==> src/rtl/mul_div_unit.sv <==
`default_nettype none
// ============================================================================
//  Module   : mul_div_unit
//  Purpose  : Iterative multi-cycle integer multiply/divide unit with HI/LO
//             result registers. Handles MULT, MULTU, DIV, DIVU, MTHI, MTLO.
//             One product/quotient bit per cycle, start/busy/done handshake.
//  Revision : 1.0  initial release
// ============================================================================
module mul_div_unit #(
  parameter int WIDTH = 32
) (
  input  logic             clk,
  input  logic             reset,
  input  logic             start,
  input  logic [2:0]       mdOp,
  input  logic [WIDTH-1:0] opA,
  input  logic [WIDTH-1:0] opB,
  output logic             busy,
  output logic             done,
  output logic [WIDTH-1:0] hi,
  output logic [WIDTH-1:0] lo
);

  localparam int CW = $clog2(WIDTH) + 1;

  localparam logic [2:0] OP_MULT  = 3'd1;
  localparam logic [2:0] OP_MULTU = 3'd2;
  localparam logic [2:0] OP_DIV   = 3'd3;
  localparam logic [2:0] OP_DIVU  = 3'd4;
  localparam logic [2:0] OP_MTHI  = 3'd5;
  localparam logic [2:0] OP_MTLO  = 3'd6;

  // Counter value seen on the final RUN edge (E_WIDTH).
  localparam logic [CW-1:0] LAST_STEP = CW'(WIDTH - 1);

  typedef enum logic [1:0] {
    ST_IDLE = 2'd0,
    ST_RUN  = 2'd1,
    ST_FIX  = 2'd2
  } state_t;

  state_t             state_q, state_d;
  logic [CW-1:0]      count_q, count_d;
  // Multiply: full 2*WIDTH product accumulator, multiplier consumed from bit 0.
  // Divide:   low half holds dividend bits shifting out / quotient shifting in.
  logic [2*WIDTH-1:0] prod_q, prod_d;
  logic [WIDTH:0]     rem_q, rem_d;       // restoring-divide partial remainder
  logic [WIDTH-1:0]   opb_q, opb_d;       // multiplicand or divisor magnitude
  logic               is_div_q, is_div_d;
  logic               neg_lo_q, neg_lo_d; // negate product / quotient at FIX
  logic               neg_hi_q, neg_hi_d; // negate remainder at FIX
  logic               div_zero_q, div_zero_d;
  logic [WIDTH-1:0]   hi_q, hi_d;
  logic [WIDTH-1:0]   lo_q, lo_d;
  logic               done_q, done_d;

  // Combinational helpers
  logic               is_signed;
  logic               a_neg, b_neg;
  logic [WIDTH-1:0]   mag_a, mag_b;
  logic [WIDTH:0]     mul_sum;
  logic [WIDTH:0]     div_trial, div_diff;
  logic [2*WIDTH-1:0] prod_fixed;
  logic [WIDTH-1:0]   quo_fixed, rem_fixed;

  // Next-state, datapath step and result formatting
  always_comb begin
    state_d    = state_q;
    count_d    = count_q;
    prod_d     = prod_q;
    rem_d      = rem_q;
    opb_d      = opb_q;
    is_div_d   = is_div_q;
    neg_lo_d   = neg_lo_q;
    neg_hi_d   = neg_hi_q;
    div_zero_d = div_zero_q;
    hi_d       = hi_q;
    lo_d       = lo_q;
    done_d     = 1'b0;

    is_signed  = (mdOp == OP_MULT) || (mdOp == OP_DIV);
    a_neg      = is_signed & opA[WIDTH-1];
    b_neg      = is_signed & opB[WIDTH-1];
    // Two's-complement negation of -2^(W-1) yields 2^(W-1) as an unsigned magnitude.
    mag_a      = a_neg ? (~opA + 1'b1) : opA;
    mag_b      = b_neg ? (~opB + 1'b1) : opB;

    mul_sum    = prod_q[0] ? ({1'b0, prod_q[2*WIDTH-1:WIDTH]} + {1'b0, opb_q})
                           : {1'b0, prod_q[2*WIDTH-1:WIDTH]};
    div_trial  = {rem_q[WIDTH-1:0], prod_q[WIDTH-1]};
    div_diff   = div_trial - {1'b0, opb_q};

    prod_fixed = neg_lo_q ? (~prod_q + 1'b1) : prod_q;
    quo_fixed  = neg_lo_q ? (~prod_q[WIDTH-1:0] + 1'b1) : prod_q[WIDTH-1:0];
    rem_fixed  = neg_hi_q ? (~rem_q[WIDTH-1:0] + 1'b1) : rem_q[WIDTH-1:0];

    case (state_q)
      ST_IDLE: begin
        if (start) begin
          case (mdOp)
            OP_MULT, OP_MULTU: begin
              prod_d     = {{WIDTH{1'b0}}, mag_b};
              opb_d      = mag_a;
              rem_d      = '0;
              is_div_d   = 1'b0;
              neg_lo_d   = a_neg ^ b_neg;
              neg_hi_d   = 1'b0;
              div_zero_d = 1'b0;
              count_d    = '0;
              state_d    = ST_RUN;
            end
            OP_DIV, OP_DIVU: begin
              prod_d     = {{WIDTH{1'b0}}, mag_a};
              opb_d      = mag_b;
              rem_d      = '0;
              is_div_d   = 1'b1;
              neg_lo_d   = a_neg ^ b_neg;
              neg_hi_d   = a_neg;
              div_zero_d = (opB == '0);
              count_d    = '0;
              state_d    = ST_RUN;
            end
            OP_MTHI: hi_d = opA;
            OP_MTLO: lo_d = opA;
            default: ;
          endcase
        end
      end
      ST_RUN: begin
        if (is_div_q) begin
          // Restoring step: a clear sign bit means the divisor fitted.
          if (!div_diff[WIDTH]) begin
            rem_d  = div_diff;
            prod_d = {prod_q[2*WIDTH-1:WIDTH], prod_q[WIDTH-2:0], 1'b1};
          end else begin
            rem_d  = div_trial;
            prod_d = {prod_q[2*WIDTH-1:WIDTH], prod_q[WIDTH-2:0], 1'b0};
          end
        end else begin
          prod_d = {mul_sum, prod_q[WIDTH-1:1]};
        end
        count_d = count_q + 1'b1;
        if (count_q == LAST_STEP) begin
          state_d = ST_FIX;
        end
      end
      ST_FIX: begin
        if (is_div_q) begin
          // Divide by zero: remainder path already reproduces opA.
          lo_d = div_zero_q ? {WIDTH{1'b1}} : quo_fixed;
          hi_d = rem_fixed;
        end else begin
          hi_d = prod_fixed[2*WIDTH-1:WIDTH];
          lo_d = prod_fixed[WIDTH-1:0];
        end
        done_d  = 1'b1;
        state_d = ST_IDLE;
      end
      default: state_d = ST_IDLE;
    endcase
  end

  // State and datapath registers with synchronous reset
  always_ff @(posedge clk) begin
    if (reset) begin
      state_q    <= ST_IDLE;
      count_q    <= '0;
      prod_q     <= '0;
      rem_q      <= '0;
      opb_q      <= '0;
      is_div_q   <= 1'b0;
      neg_lo_q   <= 1'b0;
      neg_hi_q   <= 1'b0;
      div_zero_q <= 1'b0;
      hi_q       <= '0;
      lo_q       <= '0;
      done_q     <= 1'b0;
    end else begin
      state_q    <= state_d;
      count_q    <= count_d;
      prod_q     <= prod_d;
      rem_q      <= rem_d;
      opb_q      <= opb_d;
      is_div_q   <= is_div_d;
      neg_lo_q   <= neg_lo_d;
      neg_hi_q   <= neg_hi_d;
      div_zero_q <= div_zero_d;
      hi_q       <= hi_d;
      lo_q       <= lo_d;
      done_q     <= done_d;
    end
  end

  assign busy = (state_q != ST_IDLE);
  assign done = done_q;
  assign hi   = hi_q;
  assign lo   = lo_q;

endmodule
`default_nettype wire

==> config.mk <==
export PLATFORM = asap7
export DESIGN_NAME = mul_div_unit
export DESIGN_NICKNAME = d
export VERILOG_FILES = /design/src/rtl/mul_div_unit.sv
export SDC_FILE = /design/constraint.sdc
export NUM_CORES = 1
export LEC_CHECK = 0
export ABC_AREA = 1
export BUFFER_PORTS_ARGS = -buffer_cell BUFx2_ASAP7_75t_R
export CORE_MARGIN = 0.75
export CORE_UTILIZATION = 35
export CORNER = BC
export DETAILED_ROUTE_END_ITERATION = 7
export GPL_TIMING_DRIVEN = 1
export HOLD_SLACK_MARGIN = 12.0
export PLACE_DENSITY_LB_ADDON = 0.08
export SLEW_MARGIN = 20
export SYNTH_ARGS = -nofsm -noshare
export SYNTH_HDL_FRONTEND = slang
export SYNTH_SLANG_ARGS = --single-unit
==> constraint.sdc <==
# times in ps, capacitances in fF
create_clock -name clk -period 440 [get_ports clk]
set_input_delay 88 -clock clk [delete_from_list [all_inputs] [get_ports clk]]
set_output_delay 88 -clock clk [all_outputs]
set_load 1 [all_outputs]
# ---- After elaboration in Yosys (flattened, before gate mapping)
# Cells that the tools add are included.
dict set report totals {
  reg_bits 205
  word_cells 102
  inputBits 70
}
dict set report classes {
  eq_ne 17
  n_mux 37
  addsub 8
  reduce_logical 19
  bitwise_logic 8
}
# operator count
set op_table {}
lappend op_table {{32-bit two-way mux} 15}
lappend op_table {{32-bit case mux with 2 select lines} 4}
lappend op_table {{64-bit case mux with 2 select lines} 2}
lappend op_table {{64-bit two-way mux} 3}
lappend op_table {{32-bit by 1-bit adder with 32-bit output (second input constant)} 4}
lappend op_table {{32-bit NOT} 4}
lappend op_table {{64-bit by 1-bit adder with 64-bit output (second input constant)} 1}
lappend op_table {{64-bit NOT} 1}
lappend op_table {{32-bit by 32-bit adder with 33-bit output} 1}
lappend op_table {{33-bit two-way mux} 1}
lappend op_table {{33-bit by 32-bit subtractor with 33-bit output} 1}
lappend op_table {{32-bit logical NOT} 1}
lappend op_table {{3-bit AND reduction} 7}
lappend op_table {{6-bit two-way mux} 2}
lappend op_table {{6-bit case mux with 2 select lines} 1}
lappend op_table {{2-bit inequality test (second input constant)} 5}
lappend op_table {{3-bit equality test (second input constant)} 3}
lappend op_table {{4-bit AND reduction} 2}
lappend op_table {{2-bit nonzero test} 4}
lappend op_table {{6-bit by 1-bit adder with 6-bit output (second input constant)} 1}
lappend op_table {{3-bit by 2-bit equality test with 1-bit output (second input constant)} 2}
lappend op_table {{6-bit by 5-bit equality test with 1-bit output (second input constant)} 1}
lappend op_table {{2-bit two-way mux} 3}
lappend op_table {{1-bit case mux with 2 select lines} 3}
lappend op_table {{other kinds (13)} 17}

# ---- Logic depth before layout (Yosys ltp)
# Gate-level depths: netlist of run 1.
dict set report depth {
  ltp_word 7
  mapped_depth 16
  depth_no_buf 15
}

# ---- Least setup slack after synthesis of run 1
# Ideal clock, no wire load.
dict set report synth_timing {
  kind {input to register}
  from {in opA[1]}
  to {reg opb_q[27]}
  required_ps 426.1
  t_arrival_ps 273.5
  setup_time_ps 13.9
  stages 11
  path_buffers 0
  path_slack_ps 152.7
  cell_sequence {NOR2x1 -> NAND2x1 -> NOR2x1 -> NAND3x1 -> NOR2x2 -> NAND3x1 -> OAI21x1 -> NAND2x1 -> NOR2x1 -> OR3x1 -> AOI21x1}
}
dict set report synth_via {
  elab_chain_cells 4
}
# item line
set synth_lines {}
lappend synth_lines {{from (decl)} 16} ;# input logic [WIDTH-1:0] opA,
lappend synth_lines {{32-bit NOT} 85} ;# mag_a = a_neg ? (~opA + 1'b1) : opA;
lappend synth_lines {{32-bit by 1-bit adder with 32-bit output} 85}
lappend synth_lines {{32-bit two-way mux} 85}
lappend synth_lines {{32-bit case mux with 2 select lines} 100} ;# case (mdOp)
lappend synth_lines {{to (signal assigned)} 183} ;# opb_q <= opb_d;
lappend synth_lines {{to (decl)} 48} ;# logic [WIDTH-1:0] opb_q, opb_d;
# Every way passes these cells.
# A chain may end at the register's enable or synchronous reset.

# ---- Worst setup path after layout of run 1
dict set report layout_timing {
  from {reg opb_q[0]}
  to {reg rem_q[6]}
}
dict set report layout_via {
  elab_chain_cells 4
}
# item line
set layout_lines {}
lappend layout_lines {{33-bit by 32-bit subtractor with 33-bit output} 91} ;# div_diff = div_trial - {1'b0, opb_q};
lappend layout_lines {{32-bit two-way mux} 132} ;# if (!div_diff[WIDTH]) begin
lappend layout_lines {{32-bit two-way mux} 130} ;# if (is_div_q) begin
lappend layout_lines {{32-bit case mux with 2 select lines} 97} ;# case (state_q)
lappend layout_lines {{to (signal assigned)} 182} ;# rem_q <= rem_d;
lappend layout_lines {{to (decl)} 47} ;# logic [WIDTH:0] rem_q, rem_d;
# Every way passes these cells. The select of a mux whose other input is x is not followed.

==> impl.org, run 1 <==
** Status
- The run finished with clean final reports.

** Placement
- Routability-driven placement congestion ratio :: 0.632
- Port buffering added 135 buffers.
- Placement-stage cell area :: 335 um^2
- Detailed placement finished with a half-perimeter wire length of 9610 um.

** Clock tree
- CTS built an H-tree with a depth of 1.
- CTS saw 205 sinks.
- Clock Tree Buf Depth :: 3
- Buffers inserted to repair hold after CTS numbered 0.
- After clock tree synthesis, the setup repair step added 0 buffers.
- Clock Tree Root :: BUFx8_ASAP7_75t_R
- CTS-repair resized insts :: 0
- At the later pin of the worst-skew pair, clock insertion delay measures 71 ps.
- Number of buffers inserted during clock tree synthesis :: 16
- Clock-pin slew was measured on the worst setup and hold paths at 14 ps.
- Clock tree from TritonCTS :: done

** STA
- Setup repair after global routing left no endpoint under its margin.
- FMAX :: 2850 MHz
- Final hold analysis gives a worst-case slack of 42.2 ps.
- Setup violations remaining at the end of the flow were counted as 0.
- Summed over all failing endpoints, the final setup total negative slack is 0 ps.
- Total count of hold-check failures in the final report :: 0
- Setup skew after layout :: 9.37 ps
- Slew at the pin closest to its max-slew limit :: 195 ps
- The worst path in the final design needs a cycle of 351 ps, including I/O delays and setup.
- Post-route fraction of the period consumed by the critical path :: 0.798
- In this run the tightest slew margin relative to its limit is 0.391.
- Pins Over Slew Limit :: 0

** Pwr
- Power Dens Cells :: 7620 mW/mm^2
- Internal power :: 0.00161 W
- Of the total power, the clock network draws 0.273.
- Of the total power, the share spent switching nets is 0.383.
- Overall power consumption after layout is estimated at 0.00260 W.
- Combinational group share of total power :: 0.412
- VDD sags by at most 3.62 mV.
- Summed over all cells, the static leakage comes to 233 nW.
- Of the total power, registers draw 0.316.
- In this run the power spent charging and discharging nets is 0.000998 W.

** Detailed routing
- Mean routed wirelength per cell :: 3.55 um
- DRC errors left :: 0
- Pre-antenna DRT Iters :: 4
- In the routed layout, each cell is associated on average with a via count of 8.23.
- First-iteration detailed-routing DRC count :: 483
- For this block, the routed nets add up to 11700 um of wire.
- Residual antenna-violating net count after detailed routing :: 0
- The routed layout has 27100 vias.

** Synthesis
- For this run, the register share of the synthesized area comes to 0.183.
- Yosys warnings :: 1
- When the netlist entered floorplanning its net count stood at 3049.
- Post-synthesis register bit count :: 205
- The netlist uses 40 different library cells.
- Async set-reset flop share out of synthesis :: 0
- Counting every instance in the synthesized netlist gives 2977.
- Among all flip-flop cells after synthesis, the most frequent one is DFFHQNx1_ASAP7_75t_R.
- Post-synthesis instance area :: 326 um^2
- Mean area per synthesized cell :: 0.109 um^2

** Cells and area
- Summing all non-filler instances in the final layout gives an area of 342 um^2.
- Most common library cell in the layout ignoring fill and taps :: INVx1_ASAP7_75t_R
- Number of antenna repair diodes :: 0
- In the final design database the tool counted 3072 nets.
- Number of filler instances in the final layout :: 4832
- The library cells used most frequently in the layout, excluding fill and tap cells, are INVx1_ASAP7_75t_R, NAND2x1_ASAP7_75t_R, AO21x1_ASAP7_75t_R.
- Synthesis-to-layout area growth :: 4.82%
- Share of post-route cells with drive strength above 1 :: 0.265

** Worst setup path
- Type of destination of the critical path :: flip-flop
- At the worst endpoint, the required time is 492 ps.
- In this run the worst path has a maximum fanout of 20.
- Worst setup SP type :: flip-flop
- The worst register-to-register path has a depth of 14.
- Classification of the worst setup path :: flip-flop to flip-flop
- Data arrival time of the critical path :: 403 ps

** Floorplanning
- Total Die Area :: 0.00102 mm^2
- For this design the top-level I/O count stands at 136.
- Die Span Y :: 32.0 um
- The total area inside the core boundary comes to 921 um^2.
- Die Width :: 32.0 um
- Standard-cell row count :: 112
- The initial utilization of the core area, before any placement, comes to 0.354.

** GRT
- Tot GR Track Use :: 0.132
- Overall overflow remaining after global route :: 0
- Entering global routing, the biggest net connects 86 pins.
- The first global-routing pass estimated 16000 um of wire.
- Vias in the first global route :: 22900

** Min path
- Kind of path behind the tightest hold check :: flip-flop to flip-flop
- Cell count of the worst hold path :: 1

** Job
- Across the run, the number of max-cap violations was 0.
-- kinds of logic after synthesis --
family,synth area share
xor+xnor,0.0944
simple gates,0.270
fa+ha+maj,0.00850
buf+inv,0.0962
compound gates,0.348
flops,0.183
-- final timing paths --
check | startpoint | to | slack [ps]
hold / removal | lo[1] | lo[1] | 42
setup reg to reg | opb_q[0] | rem_q[6] | 89
setup / recovery | opb_q[0] | rem_q[6] | 89
hold reg to reg | lo[1] | lo[1] | 42
-- synthesized netlist by cell type (4+ instances only) --
library cell          instances  area [um^2]
AND2x2_ASAP7_75t_R          157         13.7
AND3x1_ASAP7_75t_R           90         7.87
AND4x1_ASAP7_75t_R           27         2.76
AO21x1_ASAP7_75t_R          310         27.1
AO221x1_ASAP7_75t_R          19         2.77
AO22x1_ASAP7_75t_R           22         2.89
AOI21x1_ASAP7_75t_R         267         31.1
AOI221x1_ASAP7_75t_R         36         7.35
AOI22x1_ASAP7_75t_R          11         1.60
BUFx2_ASAP7_75t_R           147         10.7
BUFx3_ASAP7_75t_R            20         1.75
BUFx4f_ASAP7_75t_R            4        0.467
DFFHQNx1_ASAP7_75t_R        205         59.8
INVx1_ASAP7_75t_R           400         17.5
MAJx2_ASAP7_75t_R            18         2.36
NAND2x1_ASAP7_75t_R         336         29.4
NAND2x2_ASAP7_75t_R           7         1.02
NAND3x1_ASAP7_75t_R          27         4.33
NOR2x1_ASAP7_75t_R          239         20.9
NOR3x1_ASAP7_75t_R           25         4.01
OA211x2_ASAP7_75t_R           8        0.933
OA21x2_ASAP7_75t_R          202         20.6
OAI21x1_ASAP7_75t_R         150         17.5
OAI22x1_ASAP7_75t_R           6        0.875
OR2x2_ASAP7_75t_R             9        0.787
OR3x1_ASAP7_75t_R            10        0.875
OR4x1_ASAP7_75t_R            12         1.22
XNOR2x1_ASAP7_75t_R           9         1.57
XNOR2x2_ASAP7_75t_R          67         10.7
XOR2x2_ASAP7_75t_R          115         18.4
-- stage by stage --
step	util	std cells	worst slack, ps
detailed placement	0.363	3262	79.2
finish	0.371	3290	88.9
global placement	0.363	3262	82.8
global route	0.371	3290	80.0
floorplan	-	2977	153
CTS	0.371	3289	99.5
-- critical path, cell delays in order, from the launching register on --
cell	delay, ps
DFFHQNx1_ASAP7_75t_R	55
NOR2x1_ASAP7_75t_R	23
FAx1_ASAP7_75t_R	28
INVx1_ASAP7_75t_R	13
NOR2x1_ASAP7_75t_R	11
OAI21x1_ASAP7_75t_R	14
OR2x2_ASAP7_75t_R	21
AOI21x1_ASAP7_75t_R	14
OAI21x1_ASAP7_75t_R	10
NAND2x1_ASAP7_75t_R	12
XOR2x2_ASAP7_75t_R	47
BUFx6f_ASAP7_75t_R	32
AOI21x1_ASAP7_75t_R	13
NAND2x1_ASAP7_75t_R	10
AOI21x1_ASAP7_75t_R	9
-- final cells by class --
class                      count  area, um^2  share of cell area
sequential                   205        59.8               0.175
tap                          281        8.19              0.0240
inverter                     401        17.6              0.0514
clock inverter                 2       0.481             0.00141
multi-input combinational   2193         235               0.687
timing repair buffer         183        14.5              0.0425
clock buffer                  25        6.25              0.0183
-- power by group through the flow --
stage | clock network (W) | logic [W] | registers (W)
CTS | 0.000714 | 0.00107 | 0.000822
floorplan | 0 | 0.000917 | 0.000815
finish | 0.000710 | 0.00107 | 0.000823
global placement | 0 | 0.00106 | 0.000844
detailed placement | 0 | 0.00106 | 0.000844
global route | 0.000738 | 0.00111 | 0.000824
-- flip-flops by register name, indices dropped and copies added (netlist names) --
name and count:
prod_q 64, hi 32, lo 32, opb_q 32, rem_q 32, count_q 6
state_q 2, div_zero_q 1, done 1, is_div_q 1, neg_hi_q 1, neg_lo_q 1
-- routing by layer --
metal	GRT usage	vias up	wire length (um)
M7	0	-	0
M6	0	0	0
M5	0.0141	0	167
M4	0.0369	163	1130
M3	0.251	1628	5310
M2	0.338	15400	5080
M1	-	9849	-
No activity file was read; power rests on OpenSTA's default activity.
==> run 2: changes to the inputs <==
--- a/config.mk
+++ b/config.mk
@@ -5,7 +5,7 @@
 export SDC_FILE = /design/constraint.sdc
 export NUM_CORES = 1
 export LEC_CHECK = 0
-export ABC_AREA = 1
+export ABC_AREA = 0
 export BUFFER_PORTS_ARGS = -buffer_cell BUFx2_ASAP7_75t_R
 export CORE_MARGIN = 0.75
 export CORE_UTILIZATION = 35
==> constraint.sdc (replaced) <==
# times in ps, capacitances in fF
create_clock -name clk -period 340 [get_ports clk]
set_input_delay 68 -clock clk [delete_from_list [all_inputs] [get_ports clk]]
set_output_delay 68 -clock clk [all_outputs]
set_load 1 [all_outputs]
==> run 2 against run 1 <==
The run now ends with negative setup slack unresolved; non-clock buffer count rose by 215; clock power increased by 24%; wire length is 16% lower; critical endpoint is now prod_q[63]; largest power group is now registers.
==> impl.org, run 2 <==
** Status
- Result of the run :: finished, violations left
- Violated checks :: negative setup slack

** Placement
- The HPWL after detailed placement is 7890 um (-18%).
- The quantity of I/O buffers inserted on ports came to 135 (unchanged).
- The global placement routability congestion is 0.609 (-3.7%).
- The number of placed cells counting well taps was 2808 (-14%).

** Synthesis
- The mean area per synthesized cell came to 0.120 um^2 (+9.7%).
- Top-area cell type share of the netlist area :: 0.211 (+0.0276)
- Async set-reset flop share out of synthesis :: 0 (unchanged)
- Most used flip-flop cell after synthesis :: DFFHQNx1_ASAP7_75t_R
- Post-synthesis register bit count :: 205 (unchanged)
- Net count of the mapped netlist :: 2431 (-20%)
- Top cells by instance count after synthesis :: XNOR2x2_ASAP7_75t_R, DFFHQNx1_ASAP7_75t_R, BUFx2_ASAP7_75t_R
- The post-synthesis cell count came to 2359 (-21%).
- Area leader, netlist :: DFFHQNx1_ASAP7_75t_R
- Post-synthesis instance area :: 283 um^2 (-13%)
- Yosys warnings :: 1 (unchanged)
- By area the synthesized netlist is led by DFFHQNx1_ASAP7_75t_R, XNOR2x2_ASAP7_75t_R, AND2x2_ASAP7_75t_R.
- Most numerous cell in the Yosys netlist :: XNOR2x2_ASAP7_75t_R
- Sequential fraction of the synthesis area :: 0.211 (+0.0276)
- Number of distinct standard cells referenced by the synthesized netlist :: 44 (+10%)

** Detailed routing
- DRC errors left :: 0 (unchanged)
- Pre-antenna DRT Iters :: 4 (unchanged)
- The via count of the routed design was 23700 (-13%).
- Residual antenna-violating net count after detailed routing :: 0 (unchanged)
- The initial detailed-routing violation count was 464 (-3.9%).
- The routed length per placed instance is 3.46 um (-2.6%).
- M2 wire length :: 4190 um (-18%)
- Wire length on M4 :: 1080 um (-4.4%)
- The mean number of vias per cell came to 8.33 (+1.2%).
- Highest Signal Layer :: M5
- The wire length on M3 was 4400 um (-17%).
- The total wirelength of the detailed-routed design is 9840 um (-16%).

** Pwr
- VDD IR-drop max :: 4.79 mV (+33%)
- The total leakage power is 245 nW (+5.1%).
- The power density normalized to cell area is 9000 mW/mm^2 (+18%).

** Floorplanning
- The full die area is 897 um^2 (-12%).
- Die Span Y :: 29.9 um (-6.5%)
- I/O Pins :: 136 (unchanged)
- Effective utilization at floorplan :: 0.352 (-0.00210)
- Standard-cell row count :: 105 (-6.3%)
- Placeable core area :: 805 um^2 (-13%)
- Die Width :: 29.9 um (-6.5%)

** Worst setup path
- The setup path with the least slack is of type flip-flop to flip-flop.
- Critical-path maximum fanout :: 4 (-80%)
- CP Cell Sequence :: BUFx3 -> OR2x2 -> INVx2 -> FAx1 -> MAJx2 -> AO21x2 -> AO31x2 -> OA31x2 -> OA21x2 -> OA211x2 -> OR2x2 -> OA21x2 -> MAJx2 -> OR3x1 -> OAI21x1
- Data arrival time of the critical path :: 392 ps (-11 ps)
- Slowest stage cell, crit path :: DFFHQNx1_ASAP7_75t_R
- Beginning of the worst register-to-register path :: opb_q[0]
- Type of destination of the critical path :: flip-flop
- STA classifies the critical path startpoint as a flip-flop.
- Crit path launch :: opb_q[0]
- Slowest cell delay on critical path :: 39 ps (-16 ps)
- The required time of the critical path came to 390 ps (-102 ps).

** Min path
- In this run the worst hold path is classified as input pin to flip-flop.
- The worst hold path begins at reset.

** Cells and area
- The library cell used most frequently in the layout, excluding fill and tap cells, is BUFx3_ASAP7_75t_R.
- Final core utilization :: 0.393 (+0.0225)
- The fraction of final layout cells sized beyond drive strength 1 was 0.515 (+0.249).
- Number of antenna repair diodes :: 0 (unchanged)
- Synthesis-to-layout area growth :: 11.9%
- Fin nets :: 2642 (-14%)
- Number of standard cells in the final layout excluding fillers :: 2840 (-14%)
- The number of flip-flops under the largest register name is 64 (unchanged).
- More flip-flops sit in one register than any other, and that register is prod_q.
- Leading cell types in the layout, fill and taps excluded :: BUFx3_ASAP7_75t_R, XNOR2x2_ASAP7_75t_R, DFFHQNx1_ASAP7_75t_R

** Clock tree
- Clock Tree Buf Depth :: 3 (unchanged)
- The level count of the clock H-tree was 1 (unchanged).
- The clock transition at the registers of the reported paths was 13 ps (about the same).
- The clock sink count came to 205 (unchanged).
- Insertion delay to the later sink of the worst-skew pair :: 66 ps (-6 ps)
- Clock tree from TritonCTS :: done
- Number of buffers inserted during clock tree synthesis :: 15 (-1)
- The tree is rooted in a BUFx8_ASAP7_75t_R.

** STA
- The final cycle utilization of the critical path came to 1.01 (+0.209).
- The final setup violation count came to 2 (+2).
- Post-Route Hold Slack :: 27.0 ps (-15.2 ps)
- The max-slew violation total from the final report came to 0 (unchanged).
- Max-slew headroom :: 0.302 (-0.0897)
- Final worst-path setup slack :: -2.24 ps (-91.2 ps)
- The clock skew came to 5.98 ps (-3.39 ps).
- Setup repair after global routing could not meet its margin everywhere.
- The count of final hold-check violations came to 0 (unchanged).
- The highest achievable clock rate came to 2920 MHz (+2.6%).
- The transition time of the tightest slew-check pin came to 223 ps (+28.7 ps).
- Minimum clock period :: 342 ps (-8.82 ps)

** GRT
- Vias in the first global route :: 19900 (-13%)
- The global routing usage summed across all routing layers was 0.128 (-0.00375).
- The global-route wire length before repair is 13600 um (-15%).
- The largest net degree at the start of global routing came to 54 (-37%).
- Overall overflow remaining after global route :: 0 (unchanged)

** Job
- Maximum capacitance violations :: 0 (unchanged)
[run 2: cell count changes after synthesis, sizes merged, moves of 49 or more]
cell | before | now
AOI21 | 267 | 10
INV | 401 | 174
NAND2 | 343 | 135
NOR2 | 242 | 76
XNOR2 | 76 | 215
AO21 | 310 | 189
OA211 | 8 | 129
OAI21 | 150 | 53
OA21 | 202 | 110
OR3 | 10 | 102
OR2 | 9 | 68
MAJ | 18 | 67
[run 2: cell type report]
type                       count  area, um^2
clock buffer                  21        5.90
clock inverter                 3       0.467
fill                        4088         488
inverter                     174        7.64
multi-input combinational   1776         201
sequential                   205        59.8
tap                          263        7.67
timing repair buffer         398        34.1
[run 2: metal layers]
metal  GRT usage  up-vias
M7             0        -
M6             0        0
M3         0.242     1418
M2         0.323    13500
M4        0.0447      107
M1             -     8628
M5        0.0126        0
[run 2: worst max-delay path: cells and delay by family (launching register included)]
| family | cells | cell delay (ps) |
|---|---|---|
| adders and majority gates | 3 | 66 |
| AOI/OAI and AO/OA | 7 | 134 |
| DFF | 1 | 39 |
| buffers and inverters | 2 | 23 |
| and+or+nand+nor | 3 | 60 |
[run 2: kinds of logic after synthesis]
group / synth area share
buffers and inverters: 0.0800
AND/OR/NAND/NOR: 0.229
adder cells (fa/ha/maj): 0.0325
XOR/XNOR: 0.165
AO/OA/AOI/OAI: 0.282
flip-flops: 0.211
[run 2: repair_timing]
item	4_1_cts	5_1_grt
hold buffers	0	0
resized for setup	2	10
pin swaps	11	16
setup endpoints to repair	5	23
setup buffers	2	5
cloned	1	1
[run 2: metrics by stage]
step	power, W	setup TNS [ps]	instance area [um^2]	setup slack [ps]
after floorplan	0.00176	-263	284	-40.2
after global placement	0.00199	-479	309	-45.7
after detailed placement	0.00199	-499	309	-46.4
after CTS	0.00286	0	316	0.124
after global routing	0.00293	-60.9	317	-6.50
final	0.00285	-3.26	317	-2.24
[run 2: worst paths after layout]
kind,depth (start not counted),slack (ps),to
worst min-delay path,2,27,opb_q[1]
worst min register to register,1,42,hi[12]
worst max register to register,15,-2,prod_q[63]
worst max-delay path,15,-2,prod_q[63]
[run 2: where the power goes]
part           internal, W  switching (W)  leakage (nW)
registers         0.000972      0.0000460          33.6
logic             0.000483       0.000473           205
clock network     0.000495       0.000383          6.06
==> run 3: changes to the inputs <==
--- a/config.mk
+++ b/config.mk
@@ -10,6 +10,7 @@
 export CORE_MARGIN = 0.75
 export CORE_UTILIZATION = 35
 export CORNER = BC
+export CTS_BUF_LIST = BUFx16f_ASAP7_75t_R
 export DETAILED_ROUTE_END_ITERATION = 7
 export GPL_TIMING_DRIVEN = 1
 export HOLD_SLACK_MARGIN = 12.0
==> run 3 against run 2 <==
The flow still finishes with violations (negative setup slack); sequential power is essentially flat; largest cell class unchanged; critical path type unchanged; clock skew is 1.7 ps higher; flip-flop and latch count unchanged; cell count hardly changed; non-clock buffer count decreased by 1; highest routed layer unchanged; sequential share of layout area is essentially flat; power decreased by 0.77%; maximum frequency barely moved.
==> impl.org, run 3 (synthesis results as in run 2) <==
** Status
- Result of the run :: finished, violations left
- Violated checks :: negative setup slack

** Clock tree
- TritonCTS built the clock tree.
- The root buffer cell chosen for the clock tree is BUFx16f_ASAP7_75t_R.
- The largest buffer count on any clock path came to 3 (unchanged).
- Clock-pin slew reported for the worst setup and hold paths after clock tree synthesis :: 13 ps (about the same)
- The TritonCTS buffer count is 15 (unchanged).
- The clock sink count came to 205 (unchanged).
- Number of H-tree levels :: 1 (unchanged)
- Insertion delay to the later sink of the worst-skew pair :: 59 ps (-7 ps)

** Cells and area
- Share of post-route cells with drive strength above 1 :: 0.514 (-0.000577)
- Final design instance area without fill :: 316 um^2 (-0.13%)
- Number of antenna repair diodes :: 0 (unchanged)
- The footprint of the multi-input gates was 201 um^2 (unchanged).
- Number of filler instances in the final layout :: 4084 (-0.098%)
- Leading cell types in the layout, fill and taps excluded :: BUFx3_ASAP7_75t_R, XNOR2x2_ASAP7_75t_R, DFFHQNx1_ASAP7_75t_R
- The post-route non-filler standard cell count is 2839 (-0.035%).
- Fin nets :: 2641 (-0.038%)
- Most common library cell in the layout ignoring fill and taps :: BUFx3_ASAP7_75t_R
- Flip-flop count of the largest register, all copies and words added :: 64 (unchanged)
- Largest reg by FF count :: prod_q
- Compared with the post-synthesis result, the final layout area differs by 11.7%.
- Area used by sequential logic in the layout :: 59.8 um^2 (unchanged)

** STA
- Setup repair after global routing missed its margin :: yes
- Total count of hold-check failures in the final report :: 0 (unchanged)
- Pins Over Slew Limit :: 0 (unchanged)
- Post-Route Hold Slack :: 36.4 ps (+9.34 ps)
- The final cycle utilization of the critical path was 1.01 (about the same).
- Max-slew headroom :: 0.283 (-0.0187)
- Final worst-path setup slack :: -1.99 ps (+0.249 ps)
- Sum of negative setup slack :: -5.58 ps (-2.32 ps)
- The highest achievable clock rate came to 2920 MHz (about the same).
- Slew at the pin closest to its max-slew limit :: 229 ps (+6.00 ps)
- Final setup violation count :: 7 (+5)
- The final critical delay including setup and external delays is 342 ps (-0.249 ps).
- Setup skew after layout :: 7.67 ps (+1.69 ps)

** Placement
- The pre-CTS worst setup slack is -46.4 ps (unchanged).
- The HPWL after detailed placement is 7890 um (unchanged).
- The number of placed cells counting well taps is 2808 (unchanged).
- Placement-stage cell area :: 309 um^2 (unchanged)
- The global placement routability congestion came to 0.609 (unchanged).
- The quantity of I/O buffers inserted on ports came to 135 (unchanged).

** Detailed routing
- Wirelength, routed :: 9860 um (+0.27%)
- The DRC violation count after routing is 0 (unchanged).
- Average via count per standard cell :: 8.37 (+0.50%)
- First-iteration detailed-routing DRC count :: 471 (+1.5%)
- The via count of the routed design came to 23800 (+0.47%).
- Mean routed wirelength per cell :: 3.47 um (+0.31%)
- Residual antenna-violating net count after detailed routing :: 0 (unchanged)
- The total iterations of the first detailed-routing run is 6 (+2).

** Worst setup path
- Classification of the worst setup path :: flip-flop to flip-flop
- Worst EP required :: 391 ps (about the same)
- STA classifies the critical path endpoint as a flip-flop.
- The maximum fanout along the worst path is 7 (+3).
- Data arrival time of the critical path :: 393 ps (about the same)
- In this run the critical register-to-register path is launched from opb_q[0].
- Worst setup SP type :: flip-flop
- Crit path launch :: opb_q[0]
- Slowest stage cell, crit path :: DFFHQNx1_ASAP7_75t_R
- The largest incremental delay on the critical path came to 38 ps (about the same).
- CP Cell Sequence :: INVx1 -> AND2x2 -> FAx1 -> MAJx2 -> OA211x2 -> OA31x2 -> AO21x1 -> AO21x2 -> AO21x2 -> XOR2x2 -> BUFx3 -> OAI21x1 -> AO32x1 -> AND2x2

** Pwr
- The internal power was 0.00192 W (-1.6%).
- The peak supply drop came to 4.32 mV (-9.8%).
- The share of total power in sequential cells was 0.360 (+0.003).
- The combinational share of power was 0.338 (+0.003).
- The total leakage power is 244 nW (-0.25%).
- The power density normalized to cell area was 8950 mW/mm^2 (-0.64%).
- Fraction of power spent switching nets :: 0.322 (+0.00567)
- The power dissipated by switching net loads was 0.000912 W (+1.0%).
- The power share of the clock group came to 0.302 (-0.006).

** GRT
- The M2 global-route usage came to 0.323 (about the same).
- Overall overflow remaining after global route :: 0 (unchanged)
- Vias in the first global route :: 20000 (+0.16%)
- First-pass GRT wire length :: 13600 um (about the same)
- The global routing M4 resource utilization came to 0.0450 (+0.000215).
- The largest net degree at the start of global routing was 54 (unchanged).
- GR M3 Demand/Resource :: 0.242 (+0.000529)
- Tot GR Track Use :: 0.128 (+0.000136)
- After global routing, the most crowded layer is M2.

** Min path
- The startpoint identified for the worst hold timing path is reset.
- The path class of the tightest hold or removal check is input pin to flip-flop.

** Floorplanning
- Die Width :: 29.9 um (unchanged)
- Standard-cell row count :: 105 (unchanged)
- Effective utilization at floorplan :: 0.352 (unchanged)
- The full die area is 897 um^2 (unchanged).
- Placeable core area :: 805 um^2 (unchanged)
- The number of primary I/O pins came to 136 (unchanged).
- Die Span Y :: 29.9 um (unchanged)

** Job
- The max-capacitance violation count came to 0 (unchanged).
-- run 3: cell count changes in the layout (fill, tap and decap cells not counted), sizes merged --
cell / change
INV: +4
BUF: -5
-- run 3: metrics by stage --
step	power, W	util
2_1_floorplan	0.00176	-
3_3_place_gp	0.00199	0.384
3_5_place_dp	0.00199	0.384
4_1_cts	0.00283	0.392
5_1_grt	0.00290	0.393
6_report	0.00283	0.393
-- run 3: critical path, delay by kind of cell (launching register included) --
kind	cells	cell delay (ps)
AOI/OAI and AO/OA	7	140
xor gates and xnor gates	1	37
adders and majority gates	2	44
buffers and inverters	2	38
DFF	1	38
and+or+nand+nor	2	31
-- run 3: area by class of cell --
type / instances / share of cell area
clock buffer: 17 / 0.0172
inverter: 174 / 0.0241
multi-input combinational: 1776 / 0.636
timing repair buffer: 397 / 0.107
sequential: 205 / 0.189
tap: 263 / 0.0242
clock inverter: 7 / 0.00217
-- run 3: final timing paths --
kind	end	slack (ps)	cells after the start
hold / removal	opb_q[1]	36	2
setup / recovery	rem_q[7]	-2	14
hold reg to reg	hi[12]	42	1
setup reg to reg	rem_q[7]	-2	14
-- run 3: layer usage --
metal  routed length [um]  vias up
M2                   4210    13600
M6                      0        0
M3                   4420     1409
M7                      0        -
M4                   1080      116
M5                    160        0
M1                      -     8626
-- run 3: repair_timing --
item	in CTS	in global routing
pin swaps	8	17
hold buffers	0	0
gates resized for setup	3	7
setup buffers	2	3
gates cloned	2	1
setup endpoints to repair	5	24
hold endpoints to repair	0	0
-- run 3: power by group through the flow --
stage               Combinational (W)  Sequential, W  Clock [W]
global route                 0.000990        0.00102   0.000890
global placement             0.000947        0.00105          0
finish                       0.000956        0.00102   0.000856
floorplan                    0.000725        0.00103          0
CTS                          0.000950        0.00102   0.000863
detailed placement           0.000947        0.00105          0
